$ cat src/rtl/pu_master_spi.sv
// pu_master_spi: NITTA PU acting as SPI master (mode 0) with ping-pong tx/rx word banks.
// Define PU_MASTER_SPI_LOOPBACK_EN to sample miso internally from mosi (miso port ignored).
module pu_master_spi #(
   parameter int DATA_WIDTH     = 32,
   parameter int ATTR_WIDTH     = 4,
   parameter int SPI_DATA_WIDTH = 8,
   parameter int BUF_SIZE       = 6,
   parameter int SCLK_HALF      = 2
) (
   input  logic                  clk,
   input  logic                  rst,
   input  logic                  signal_cycle,
   input  logic                  signal_wr,
   input  logic [DATA_WIDTH-1:0] data_in,
   input  logic [ATTR_WIDTH-1:0] attr_in,
   input  logic                  signal_oe,
   output logic [DATA_WIDTH-1:0] data_out,
   output logic [ATTR_WIDTH-1:0] attr_out,
   output logic                  flag_stop,
   output logic                  cs,
   output logic                  sclk,
   output logic                  mosi,
   input  logic                  miso
);
   localparam int FRAMES = DATA_WIDTH / SPI_DATA_WIDTH;
   localparam int PW = $clog2(BUF_SIZE + 1);
   localparam int BW = $clog2(SPI_DATA_WIDTH + 1);
   localparam int FW = $clog2(FRAMES + 1);
   localparam int TW = $clog2(SCLK_HALF + 1);
   typedef enum logic [1:0] {IDLE, SETUP, SHIFT, HOLD} state_t;
   state_t r_state, w_next;
   logic [DATA_WIDTH-1:0] r_tx [2][BUF_SIZE];
   logic [DATA_WIDTH-1:0] r_rx [2][BUF_SIZE];
   logic [DATA_WIDTH-1:0] r_txsr, r_rxsr;
   logic [PW-1:0] r_wr_cnt, r_n, r_rd_n, r_rd_ptr, r_word;
   logic [BW-1:0] r_bit;
   logic [FW-1:0] r_frm;
   logic [TW-1:0] r_tmr;
   logic r_sel, r_ovr, r_cs, r_sclk, r_flag;
   logic w_swap, w_wrap, w_rise, w_fall, w_frame_end, w_word_done, w_miso, w_unused;
`ifdef PU_MASTER_SPI_LOOPBACK_EN
   assign w_miso   = mosi;
   assign w_unused = ^{attr_in, miso};
`else
   assign w_miso   = miso;
   assign w_unused = ^attr_in;
`endif
   assign w_swap      = signal_cycle && r_state == IDLE;
   assign w_wrap      = r_tmr == TW'(SCLK_HALF - 1);
   assign w_rise      = w_wrap && (r_state == SETUP || (r_state == SHIFT && !r_sclk && r_word != r_n));
   assign w_fall      = w_wrap && r_state == SHIFT && r_sclk;
   assign w_frame_end = r_bit == BW'(SPI_DATA_WIDTH - 1);
   assign w_word_done = w_frame_end && r_frm == FW'(FRAMES - 1);
   assign cs        = r_cs;
   assign sclk      = r_sclk;
   assign mosi      = !r_cs && r_txsr[DATA_WIDTH-1];
   assign flag_stop = r_flag;
   assign attr_out  = ATTR_WIDTH'(r_ovr);
   assign data_out  = (signal_oe && r_rd_ptr < r_rd_n) ? r_rx[~r_sel][r_rd_ptr] : '0;
   always_ff @(posedge clk or posedge rst)
      if (rst) r_state <= IDLE;
      else     r_state <= w_next;
   always_comb begin
      w_next = r_state;
      if (w_swap && r_wr_cnt != '0) w_next = SETUP;
      if (r_state == SETUP && w_wrap) w_next = SHIFT;
      if (r_state == SHIFT && w_wrap && !r_sclk && r_word == r_n) w_next = HOLD;
      if (r_state == HOLD && w_wrap) w_next = IDLE;
   end
   // Bank storage has no reset: counters alone decide which entries are valid.
   always_ff @(posedge clk) begin
      if (signal_wr && (w_swap || r_wr_cnt != PW'(BUF_SIZE)))
         r_tx[w_swap ? ~r_sel : r_sel][w_swap ? '0 : r_wr_cnt] <= data_in;
      if (w_rise && w_word_done)
         r_rx[r_sel][r_word] <= {r_rxsr[DATA_WIDTH-2:0], w_miso};
   end
   always_ff @(posedge clk or posedge rst) begin
      if (rst) begin
         r_sel    <= 1'b0;
         r_ovr    <= 1'b0;
         r_cs     <= 1'b1;
         r_sclk   <= 1'b0;
         r_flag   <= 1'b0;
         r_tmr    <= '0;
         r_wr_cnt <= '0;
         r_n      <= '0;
         r_rd_n   <= '0;
         r_rd_ptr <= '0;
         r_word   <= '0;
         r_bit    <= '0;
         r_frm    <= '0;
         r_txsr   <= '0;
         r_rxsr   <= '0;
      end else begin
         r_flag   <= r_state == HOLD && w_wrap;
         r_tmr    <= (r_state == IDLE || w_wrap) ? '0 : r_tmr + TW'(1);
         r_wr_cnt <= w_swap ? PW'(signal_wr) : r_wr_cnt + PW'(signal_wr && r_wr_cnt != PW'(BUF_SIZE));
         r_rd_ptr <= w_swap ? '0 : r_rd_ptr + PW'(signal_oe && r_rd_ptr < r_rd_n);
         if (signal_cycle && r_state != IDLE) r_ovr <= 1'b1;
         if (w_swap) begin
            r_sel  <= ~r_sel;
            r_n    <= r_wr_cnt;
            r_rd_n <= r_n;
            r_word <= '0;
            r_bit  <= '0;
            r_frm  <= '0;
            r_txsr <= r_tx[r_sel][0];
            r_cs   <= r_wr_cnt == '0;
         end
         if (w_rise) begin
            r_sclk <= 1'b1;
            r_rxsr <= {r_rxsr[DATA_WIDTH-2:0], w_miso};
            r_bit  <= w_frame_end ? '0 : r_bit + BW'(1);
            r_frm  <= w_frame_end ? (w_word_done ? '0 : r_frm + FW'(1)) : r_frm;
            r_word <= r_word + PW'(w_word_done);
         end
         // Word boundary reached when the bit/frame counters have just wrapped.
         if (w_fall) begin
            r_sclk <= 1'b0;
            r_txsr <= (r_bit == '0 && r_frm == '0) ? (r_word != r_n ? r_tx[~r_sel][r_word] : r_txsr)
                                                  : r_txsr << 1;
         end
         if (r_state == HOLD && w_wrap) r_cs <= 1'b1;
      end
   end
endmodule
$ cat config.mk
export PLATFORM = asap7
export DESIGN_NAME = pu_master_spi
export DESIGN_NICKNAME = d
export VERILOG_FILES = /design/src/rtl/pu_master_spi.sv
export SDC_FILE = /design/constraint.sdc
export NUM_CORES = 1
export LEC_CHECK = 0
export BUFFER_PORTS_ARGS = -buffer_cell BUFx2_ASAP7_75t_R
export CORE_MARGIN = 2.5
export CORE_UTILIZATION = 60
export CORNER = TC
export DETAILED_ROUTE_END_ITERATION = 8
export PLACE_DENSITY = 0.76
export SLEW_MARGIN = 20
export SYNTH_ARGS = -nofsm -noshare
export SYNTH_HDL_FRONTEND = slang
export SYNTH_SLANG_ARGS = --single-unit
$ cat constraint.sdc
# times in ps, capacitances in fF
create_clock -name clk -period 890 [get_ports clk]
set_input_delay 133.5 -clock clk [delete_from_list [all_inputs] [get_ports clk]]
set_output_delay 133.5 -clock clk [all_outputs]
set_load 1 [all_outputs]
==> summary.md, run 1 <==
| Metric | Value |
|---|---|
| Post-route clock skew | 12.35 ps |
| Lkg Pwr | 520.7 nW |
| Most instantiated cells after synthesis | 768 x DFFHQNx1, 655 x NAND2x1, 457 x AO21x1 |
| Fraction of layout cells with a size suffix above 1 | 25.16% |
| Final wirelength | 12.54 mm |
| Critical path class | flop to primary output |
| Setup-failing EPs final | 0 |
| Nets | 4411 |
| Crit. End Element | primary output |
| Worst Path Max Fanout | 62 |
| Unrepaired setup endpoints after global routing | false |
| Leading area contributor after synthesis | DFFHQNx1 |
| Post-synth ARST share | 10.90% |
| Total number of vias | 38981 |
| Worst slew margin relative to its limit | 3.476% |
| Yosys top cell area share | 37.66% |
| Fin Setup TNS | 0 ps |
| Grt total ovfl | 0 |
| Fin. max-slew vios | 0 |
| Post-synthesis cell type count | 37 |
| Startpoint types | flop |
| Post-Syn Instances | 4543 |
| Ys flop type | DFFHQNx1 |
| Top cells by area, synth | DFFHQNx1 38%, NAND2x1 9.6%, AOI21x1 7.4% |
| Reg2Reg Setup Slack | 340 ps |
| Clock Sink Count | 862 |
| Routability Congestion | 0.5476 |
| Utilization after layout | 61.91% |
| YS warnings | 1 |
| Final Non-Filler Cells | 4695 |
| Worst R2R Start | r_state[1]$_DFFE_PP0P_ |
| Top-count cell post-synth | DFFHQNx1 |
| Final Hold Viols | 0 |
| Synthesized area | 594.6 µm² |
| Gr usage total | 10.86% |
| Least-Margin Pin Slew | 308.9 ps |
| Vias per cell | 8.303 |
| Mean Syn Cell Area | 0.1309 µm² |
| Power per Cell Area | 7761 mW/mm² |
| Layout area overhead | 1.604% |
| Setup Buffers After CTS | 0 |
| Crit path to | data_out[1] |
| Hold crit path type | input port to asynchronous set/reset pin |
| Cts hold-fix bufs | 0 |
| Status | complete, no violations |
| Drc violations | 0 |
| Wirelength per Cell | 2.670 µm |
| Post-CTS sizing | 0 |
| Placed Cells | 4609 |
| CTS tree | built |
| Seq/Total Area, Yosys | 43.66% |
| Fmax | 1.498 GHz |
| Register bit total from synthesis | 862 |
| Drt first-iter violations | 1045 |
| Clk Latency, worst-skew pair | 106 ps |
| # diodes | 0 |
| Die area | 0.001331 mm² |
| Largest net degree at the start of global routing | 161 |
| H-tree depth | 2 |
| Initial core utilization | 60.93% |
| 1st-pass router iterations | 4 |
| Core area | 975.8 µm² |
| Fin crit share | 74.99% |
| Dpl hpwl | 6.696 mm |
| Vias in the first global route | 33627 |
| Dpl ws | 323.6 ps |
| IO Pins | 82 |
| Peak VDD IR | 4.272 mV |
| Crit path required time | 757 ps |
| First-pass GRT wire length | 18.76 mm |
| CTS Root Cell | BUFx8 |
| Power Total | 4.689 mW |
| Number of I/O port buffers | 74 |
| Die span in x | 36.48 µm |
| Worst-path clk slew | 18 ps |
| CTS Buffer Depth | 3 |
| Launch point of the critical path | r_rd_ptr[0]$_DFF_PP0_ |
| Rows | 115 |
| Worst R2R End | r_tx[0][150]$_DFFE_PP_ |
| TritonCTS buffer count | 46 |
| Worst-case reg-to-reg path depth | 7 |
| Final critical-path required period | 667.4 ps |
| Max-cap check violation count | 0 |
| Final worst-path setup slack | 222.6 ps |
| Critical Path AT | 534 ps |
| Die height | 36.48 µm |
| DRT antenna net count | 0 |
[registers in the layout, indices dropped and copies added, names as in the netlist, 3 cells and up]
register	cells
r_rx	384
r_tx	384
r_txsr	32
r_rxsr	31
r_bit	4
r_frm	3
r_n	3
r_rd_n	3
r_rd_ptr	3
r_word	3
r_wr_cnt	3
[cell type report]
class	instances	area (µm²)
Sequential cell	862	259.6
Tie cell	97	4.243
Tap cell	288	8.398
Timing Repair Buffer	133	11.14
Inverter	227	10.10
Clock buffer	77	19.17
Clock inverter	9	1.006
Multi-Input combinational cell	3002	290.5
Fill cell	5016	371.7
[critical path: stages, from the launching register on]
cell and delay [ps]:
DFFASRHQNx1 70, INVx3 71, BUFx3 79, OA211x2 74, OR3x1 30, AO32x1 38, AND2x2 23, BUFx2 21
[power by group]
part           internal (mW)  total [mW]  switching, mW
combinational          0.886        1.72          0.833
sequential              1.72        2.12          0.390
clock                  0.449       0.854          0.404
total                   3.06        4.69           1.63
[cells in the final DEF, fill, tap and decap left out, types with 2 or more instances in the layout]
cell type / synthesis / layout
AO33x2: 93 / 93
BUFx24: 0 / 2
AND2x2: 451 / 451
DFFASRHQNx1: 94 / 94
INVx3: 0 / 7
BUFx8: 0 / 9
XOR2x2: 2 / 2
BUFx16f: 0 / 44
BUFx4f: 2 / 8
NAND2x1: 655 / 655
XNOR2x2: 4 / 4
OA211x2: 169 / 169
BUFx6f: 14 / 8
AOI21x1: 375 / 375
INVx5: 0 / 3
AND4x1: 9 / 9
OR3x1: 78 / 78
OR3x2: 5 / 5
AND5x1: 3 / 3
OAI21x1: 38 / 38
AND3x1: 25 / 25
NOR2x1: 372 / 372
TIELOx1: 1 / 3
INVx1: 225 / 222
OR4x2: 7 / 7
BUFx3: 40 / 50
OR2x2: 35 / 35
OR4x1: 35 / 35
AO32x1: 64 / 63
BUFx10: 0 / 6
DFFHQNx1: 768 / 768
OR5x1: 3 / 3
OA21x2: 116 / 116
BUFx2: 394 / 83
AO21x1: 457 / 457
TIEHIx1: 1 / 94
INVx4: 0 / 2
[cell families after synthesis]
| logic type | share of synthesized area (%) |
|---|---|
| simple gates | 24.92 |
| compound gates | 23.72 |
| flops | 43.66 |
| buf+inv | 7.476 |
| xor+xnor | 0.1913 |
| other cells | 0.01471 |
| fa+ha+maj | 0.02207 |
[how the worst min path moves through the flow]
stage                                  endpoint  slack, ps  cells past startpoint
after global routing          r_ovr$_DFFE_PP0P_         52                      2
after global placement    r_rd_n[0]$_DFFE_PP0P_         59                      1
after floorplan           r_rd_n[0]$_DFFE_PP0P_         57                      1
after CTS                 r_rxsr[5]$_DFFE_PP0P_         51                      2
after detailed placement  r_rd_n[0]$_DFFE_PP0P_         60                      1
final                     r_rxsr[5]$_DFFE_PP0P_         59                      2
[metal layers]
layer  vias to the layer above  routed length [µm]  track usage [%]
M2                       21687                4805            27.41
M1                       14664                   -                -
M3                        2429                5914            21.70
M5                           2                 280            1.691
M4                         199                1536            1.932
M6                           0                   0                0
M7                           -                   0                0
[metrics by stage]
stage | hold slack, ps | instance area (µm²)
after floorplan | 56.96 | 598.8
after global placement | 58.98 | 584.0
after detailed placement | 59.73 | 584.0
after CTS | 50.96 | 604.2
after global routing | 52.34 | 604.2
final | 59.13 | 604.2
No activity file was read; power rests on OpenSTA's default activity.
==> inputs of run 2 (changes only) <==
==> constraint.sdc (replaced) <==
# times in ps, capacitances in fF
create_clock -name clk -period 630 [get_ports clk]
set_input_delay 94.5 -clock clk [delete_from_list [all_inputs] [get_ports clk]]
set_output_delay 94.5 -clock clk [all_outputs]
set_load 1 [all_outputs]
==> run 2 against run 1 <==
Compared with the run above:
- sequential power grew 41%
- first-iteration DRC count grew 12%
- cell count grew 0.21%
- sequential share of layout area shrank 0.15 points
- hold slack lost 49 ps
- largest power group unchanged
==> summary.md, run 2 (synthesized netlist as in run 1, its figures left out) <==
| Metric | Value |
|---|---|
| Status | complete, no violations |
| Max-cap check violation count | 0 |
| Setup-failing EPs final | 0 |
| Most frequent cells in the layout | 768 x DFFHQNx1, 655 x NAND2x1, 457 x AO21x1, 451 x AND2x2, 375 x AOI21x1 |
| Reg2Reg Setup Slack | 123 ps |
| Slowest-stage cell, CP | DFFASRHQNx1 |
| Lkg Pwr | 526.1 nW |
| Power per Cell Area | 10940 mW/mm² |
| Layout area overhead | 1.971% |
| Peak VDD IR | 4.469 mV |
| Final worst-path setup slack | 20.91 ps |
| CTS tree | built |
| Critical path class | flop to primary output |
| IO Pins | 82 |
| Unrepaired setup endpoints after global routing | false |
| Total number of vias | 38424 |
| Fin area | 606.3 µm² |
| Crit path cell chain | BUFx6f -> BUFx10 -> NAND2x1 -> OA211x2 -> OR3x1 -> AO32x1 -> AND2x2 -> BUFx2 |
| CTS Buffer Depth | 3 |
| Crit path required time | 536 ps |
| Dpl cell area | 586.0 µm² |
| H-tree depth | 2 |
| Clock Sink Count | 862 |
| Critical Path AT | 515 ps |
| Crit path largest cell delay | 73 ps |
| Fraction of layout cells with a size suffix above 1 | 25.33% |
| # diodes | 0 |
| Post-route clock skew | 14.00 ps |
| Die height | 36.48 µm |
| Setup Buffers After CTS | 0 |
| Final wirelength | 12.24 mm |
| Startpoint types | flop |
| Least-Margin Pin Slew | 241.1 ps |
| Final Non-Filler Cells | 4705 |
| Hold crit path type | input port to asynchronous set/reset pin |
| First-pass GRT wire length | 18.47 mm |
| Final Hold Viols | 0 |
| Largest regs | r_rx x384, r_tx x384, r_txsr x32 |
| Grt total ovfl | 0 |
| Crit. End Element | primary output |
| Placed Cells | 4620 |
| Rows | 115 |
| Dpl hpwl | 6.790 mm |
| Drc violations | 0 |
| Worst Path Max Fanout | 124 |
| Worst slew margin relative to its limit | 24.66% |
| Clk Latency, worst-skew pair | 107 ps |
| Die span in x | 36.48 µm |
| Dpl ws | 139.1 ps |
| Commonest non-fill, non-tap cell in the layout | DFFHQNx1 |
| Largest net degree at the start of global routing | 161 |
| Die area | 0.001331 mm² |
| DRT antenna net count | 0 |
| Routability Congestion | 0.5524 |
| Power Total | 6.630 mW |
| Number of I/O port buffers | 74 |
| Core area | 975.8 µm² |
| Nets | 4422 |
| CTS Root Cell | BUFx8 |
| Fin Setup TNS | 0 ps |
| Vias in the first global route | 33439 |
| Fin. max-slew vios | 0 |
| Fin crit share | 96.68% |
| Gr usage total | 10.61% |
| Fmax | 1.642 GHz |
| Hold WS | 10.18 ps |
| 1st-pass router iterations | 6 |
| Cts hold-fix bufs | 0 |
| TritonCTS buffer count | 46 |
| Initial core utilization | 60.93% |
| Final critical-path required period | 609.1 ps |
| Post-CTS sizing | 0 |
| Wirelength per Cell | 2.601 µm |
| Worst-path clk slew | 16 ps |
| Drt first-iter violations | 1167 |
| Utilization after layout | 62.14% |
| Vias per cell | 8.167 |
-- run 2: path summary, 6_finish.rpt --
| kind | startpoint | endpoint | depth (start not counted) |
|---|---|---|---|
| min in group clk | signal_cycle | r_ovr$_DFFE_PP0P_ | 2 |
| worst max register to register | r_word[1]$_DFFE_PP0P_ | r_rx[0][140]$_DFFE_PP_ | 8 |
| max in group asynchronous | rst | r_txsr[26]$_DFFE_PP0P_ | 3 |
| worst min register to register | r_rd_n[0]$_DFFE_PP0P_ | r_rd_n[0]$_DFFE_PP0P_ | 1 |
| worst min-delay path | rst | r_txsr[5]$_DFFE_PP0P_ | 2 |
| worst max-delay path | r_sel$_DFF_PP0_ | data_out[30] | 8 |
-- run 2: layer usage --
layer | vias to the layer above | wire (µm) | track usage (%)
M1 | 14683 | - | -
M2 | 21231 | 4727 | 27.08
M3 | 2345 | 5750 | 20.91
M4 | 165 | 1509 | 2.009
M5 | 0 | 252 | 1.630
M6 | 0 | 0 | 0
M7 | - | 0 | 0
-- run 2: power breakdown --
group | total [mW] | internal (mW) | switching (mW) | leakage (nW)
registers | 2.98 | 2.44 | 0.546 | 187
clock network | 1.21 | 0.643 | 0.566 | 30.6
logic | 2.44 | 1.26 | 1.18 | 309
total | 6.63 | 4.34 | 2.29 | 526
-- run 2: layout make-up --
cell class | count | area [µm²]
Sequential cell | 862 | 259.6
Tap cell | 288 | 8.398
Inverter | 227 | 10.10
Timing Repair Buffer | 144 | 13.21
Multi-Input combinational cell | 3002 | 290.5
Clock buffer | 76 | 19.32
Fill cell | 5078 | 369.5
Clock inverter | 9 | 0.9769
Tie cell | 97 | 4.243
-- run 2: critical path: cells and delay by family (launching register included) --
kind	cells	cell delay, ps
buffers and inverters	3	138
AO/OA/AOI/OAI	2	73
AND/OR/NAND/NOR	3	70
flip-flops	1	73
==> inputs of run 3 (changes only) <==
--- a/config.mk
+++ b/config.mk
@@ -10,7 +10,8 @@
 export CORE_UTILIZATION = 60
 export CORNER = TC
 export DETAILED_ROUTE_END_ITERATION = 8
-export PLACE_DENSITY = 0.76
+export GPL_TIMING_DRIVEN = 1
+export PLACE_DENSITY = 0.79
 export SLEW_MARGIN = 20
 export SYNTH_ARGS = -nofsm -noshare
 export SYNTH_HDL_FRONTEND = slang
==> run 3 against run 2 <==
Compared with the run above:
- sequential power about the same
- critical path depth down 1
- via count up 0.90%
- global-route usage up 0.12 points
- power up 0.33%
- first-iteration DRC count down 5.7%
- count of clock-buffer cells in the layout unchanged
- cell area up 0.17%
- flip-flop and latch count unchanged
- critical endpoint is now data_out[13]
- non-clock buffer count up 5
- routed wire length up 1.0%
==> summary.md, run 3 (synthesized netlist as in run 1, its figures left out) <==
| Metric | Value |
|---|---|
| Initial core utilization | 60.93% |
| IO Pins | 82 |
| Nets | 4427 |
| Crit. End Element | primary output |
| Crit-path leading delay family | compound AO/OA/AOI/OAI gates |
| Critical path class | flop to primary output |
| Logic pwr share | 36.7% |
| Most frequent cells in the layout | 768 x DFFHQNx1, 655 x NAND2x1, 457 x AO21x1, 451 x AND2x2, 375 x AOI21x1 |
| Final Hold Viols | 0 |
| TritonCTS buffer count | 46 |
| Fraction of layout cells with a size suffix above 1 | 25.44% |
| DRT antenna net count | 0 |
| Worst R2R End | r_tx[0][137]$_DFFE_PP_ |
| Power per Cell Area | 10950 mW/mm² |
| Largest regs | r_rx x384, r_tx x384, r_txsr x32 |
| Placed Cells | 4621 |
| Crit path required time | 536 ps |
| Final critical-path required period | 568.7 ps |
| Dpl cell area | 586.1 µm² |
| Worst-case reg-to-reg path depth | 7 |
| Max-cap check violation count | 0 |
| Post-route clock skew | 12.06 ps |
| Wirelength per Cell | 2.624 µm |
| Setup-failing EPs final | 0 |
| Gr usage total | 10.73% |
| Worst-path clk slew | 18 ps |
| Clk Latency, worst-skew pair | 106 ps |
| Lkg Pwr | 527.6 nW |
| Fin area | 607.4 µm² |
| Dpl hpwl | 6.850 mm |
| Vias per cell | 8.229 |
| Rows | 115 |
| P_int | 4.349 mW |
| Sw Pwr | 2.303 mW |
| Worst slew margin relative to its limit | 20.15% |
| Worst Path Max Fanout | 124 |
| Commonest non-fill, non-tap cell in the layout | DFFHQNx1 |
| Die area | 0.001331 mm² |
| Fmax | 1.759 GHz |
| Worst R2R Start | r_state[1]$_DFFE_PP0P_ |
| Clock Sink Count | 862 |
| Vias in the first global route | 34039 |
| CTS tree | built |
| Clock power frac | 18.5% |
| Cts hold-fix bufs | 0 |
| Fin Setup TNS | 0 ps |
| CTS Root Cell | BUFx8 |
| Unrepaired setup endpoints after global routing | false |
| Drc violations | 0 |
| Switching share of power | 34.62% |
| Fin. max-slew vios | 0 |
| Final wirelength | 12.36 mm |
| Layout area overhead | 2.143% |
| Drt first-iter violations | 1100 |
| Grt total ovfl | 0 |
| Reg power frac | 44.8% |
| Total number of vias | 38768 |
| Setup Buffers After CTS | 0 |
| 1st-pass router iterations | 4 |
| Launch point of the critical path | r_sel$_DFF_PP0_ |
| CP bufs+invs | 3 |
| Least-Margin Pin Slew | 255.5 ps |
| Slowest-stage cell, CP | OA211x2 |
| Crit path to | data_out[13] |
| Core area | 975.8 µm² |
| Largest net degree at the start of global routing | 161 |
| Crit path depth | 7 |
| Fin crit share | 90.26% |
| FILL cells | 4939 |
| Die height | 36.48 µm |
| # diodes | 0 |
| Final Non-Filler Cells | 4711 |
| Post-CTS sizing | 0 |
| Crit path largest cell delay | 67 ps |
| Critical Path AT | 474 ps |
| Routability Congestion | 0.5610 |
| Die span in x | 36.48 µm |
| Reg2Reg Setup Slack | 156 ps |
| H-tree depth | 2 |
| Startpoint types | flop |
| CTS Buffer Depth | 3 |
| Number of I/O port buffers | 74 |
| Peak VDD IR | 5.206 mV |
| Power Total | 6.652 mW |
| Hold crit path type | input port to asynchronous set/reset pin |
| Hold WS | 17.44 ps |
| Crit path cell chain | BUFx6f -> BUFx10 -> OA211x2 -> OR3x1 -> AO32x1 -> AND2x2 -> BUFx2 |
| First-pass GRT wire length | 18.73 mm |
| Status | complete, no violations |
run 3: how the worst min path moves through the flow:
stage,endpoint,slack [ps]
6_report,r_txsr[6]$_DFFE_PP0P_,17
5_1_grt,r_ovr$_DFFE_PP0P_,11
4_1_cts,r_ovr$_DFFE_PP0P_,13
3_5_place_dp,r_rd_n[0]$_DFFE_PP0P_,59
3_3_place_gp,r_rd_n[0]$_DFFE_PP0P_,59
2_1_floorplan,r_rd_n[0]$_DFFE_PP0P_,57
run 3: metal layers:
metal / wire length (µm) / global-route usage, %
M6: 0 / 0
M2: 4553 / 26.47
M5: 283 / 1.741
M4: 1626 / 2.190
M7: 0 / 0
M3: 5901 / 21.69
run 3: cell type report:
class,instances,area [µm²],area share (%)
Tap cell,288,8.398,1.383
Clock buffer,76,19.45,3.202
Tie cell,97,4.243,0.6986
Clock inverter,10,1.414,0.2329
Inverter,227,10.12,1.666
Timing Repair Buffer,149,13.65,2.247
Sequential cell,862,259.6,42.74
Multi-Input combinational cell,3002,290.5,47.83
run 3: power groups by stage:
stage	clock (mW)	combinational (mW)	sequential, mW
floorplan	0	2.40	2.83
global placement	0	2.39	3.04
detailed placement	0	2.41	3.04
CTS	1.23	2.42	2.99
global route	1.27	2.56	3.01
finish	1.23	2.44	2.98
run 3: metrics by stage:
| stage | util, % | setup WS (ps) |
|---|---|---|
| after floorplan | - | 176.9 |
| after global placement | 60.06 | 144.5 |
| after detailed placement | 60.06 | 139.7 |
| after CTS | 62.20 | 26.84 |
| after global routing | 62.24 | 60.28 |
| final | 62.24 | 61.35 |
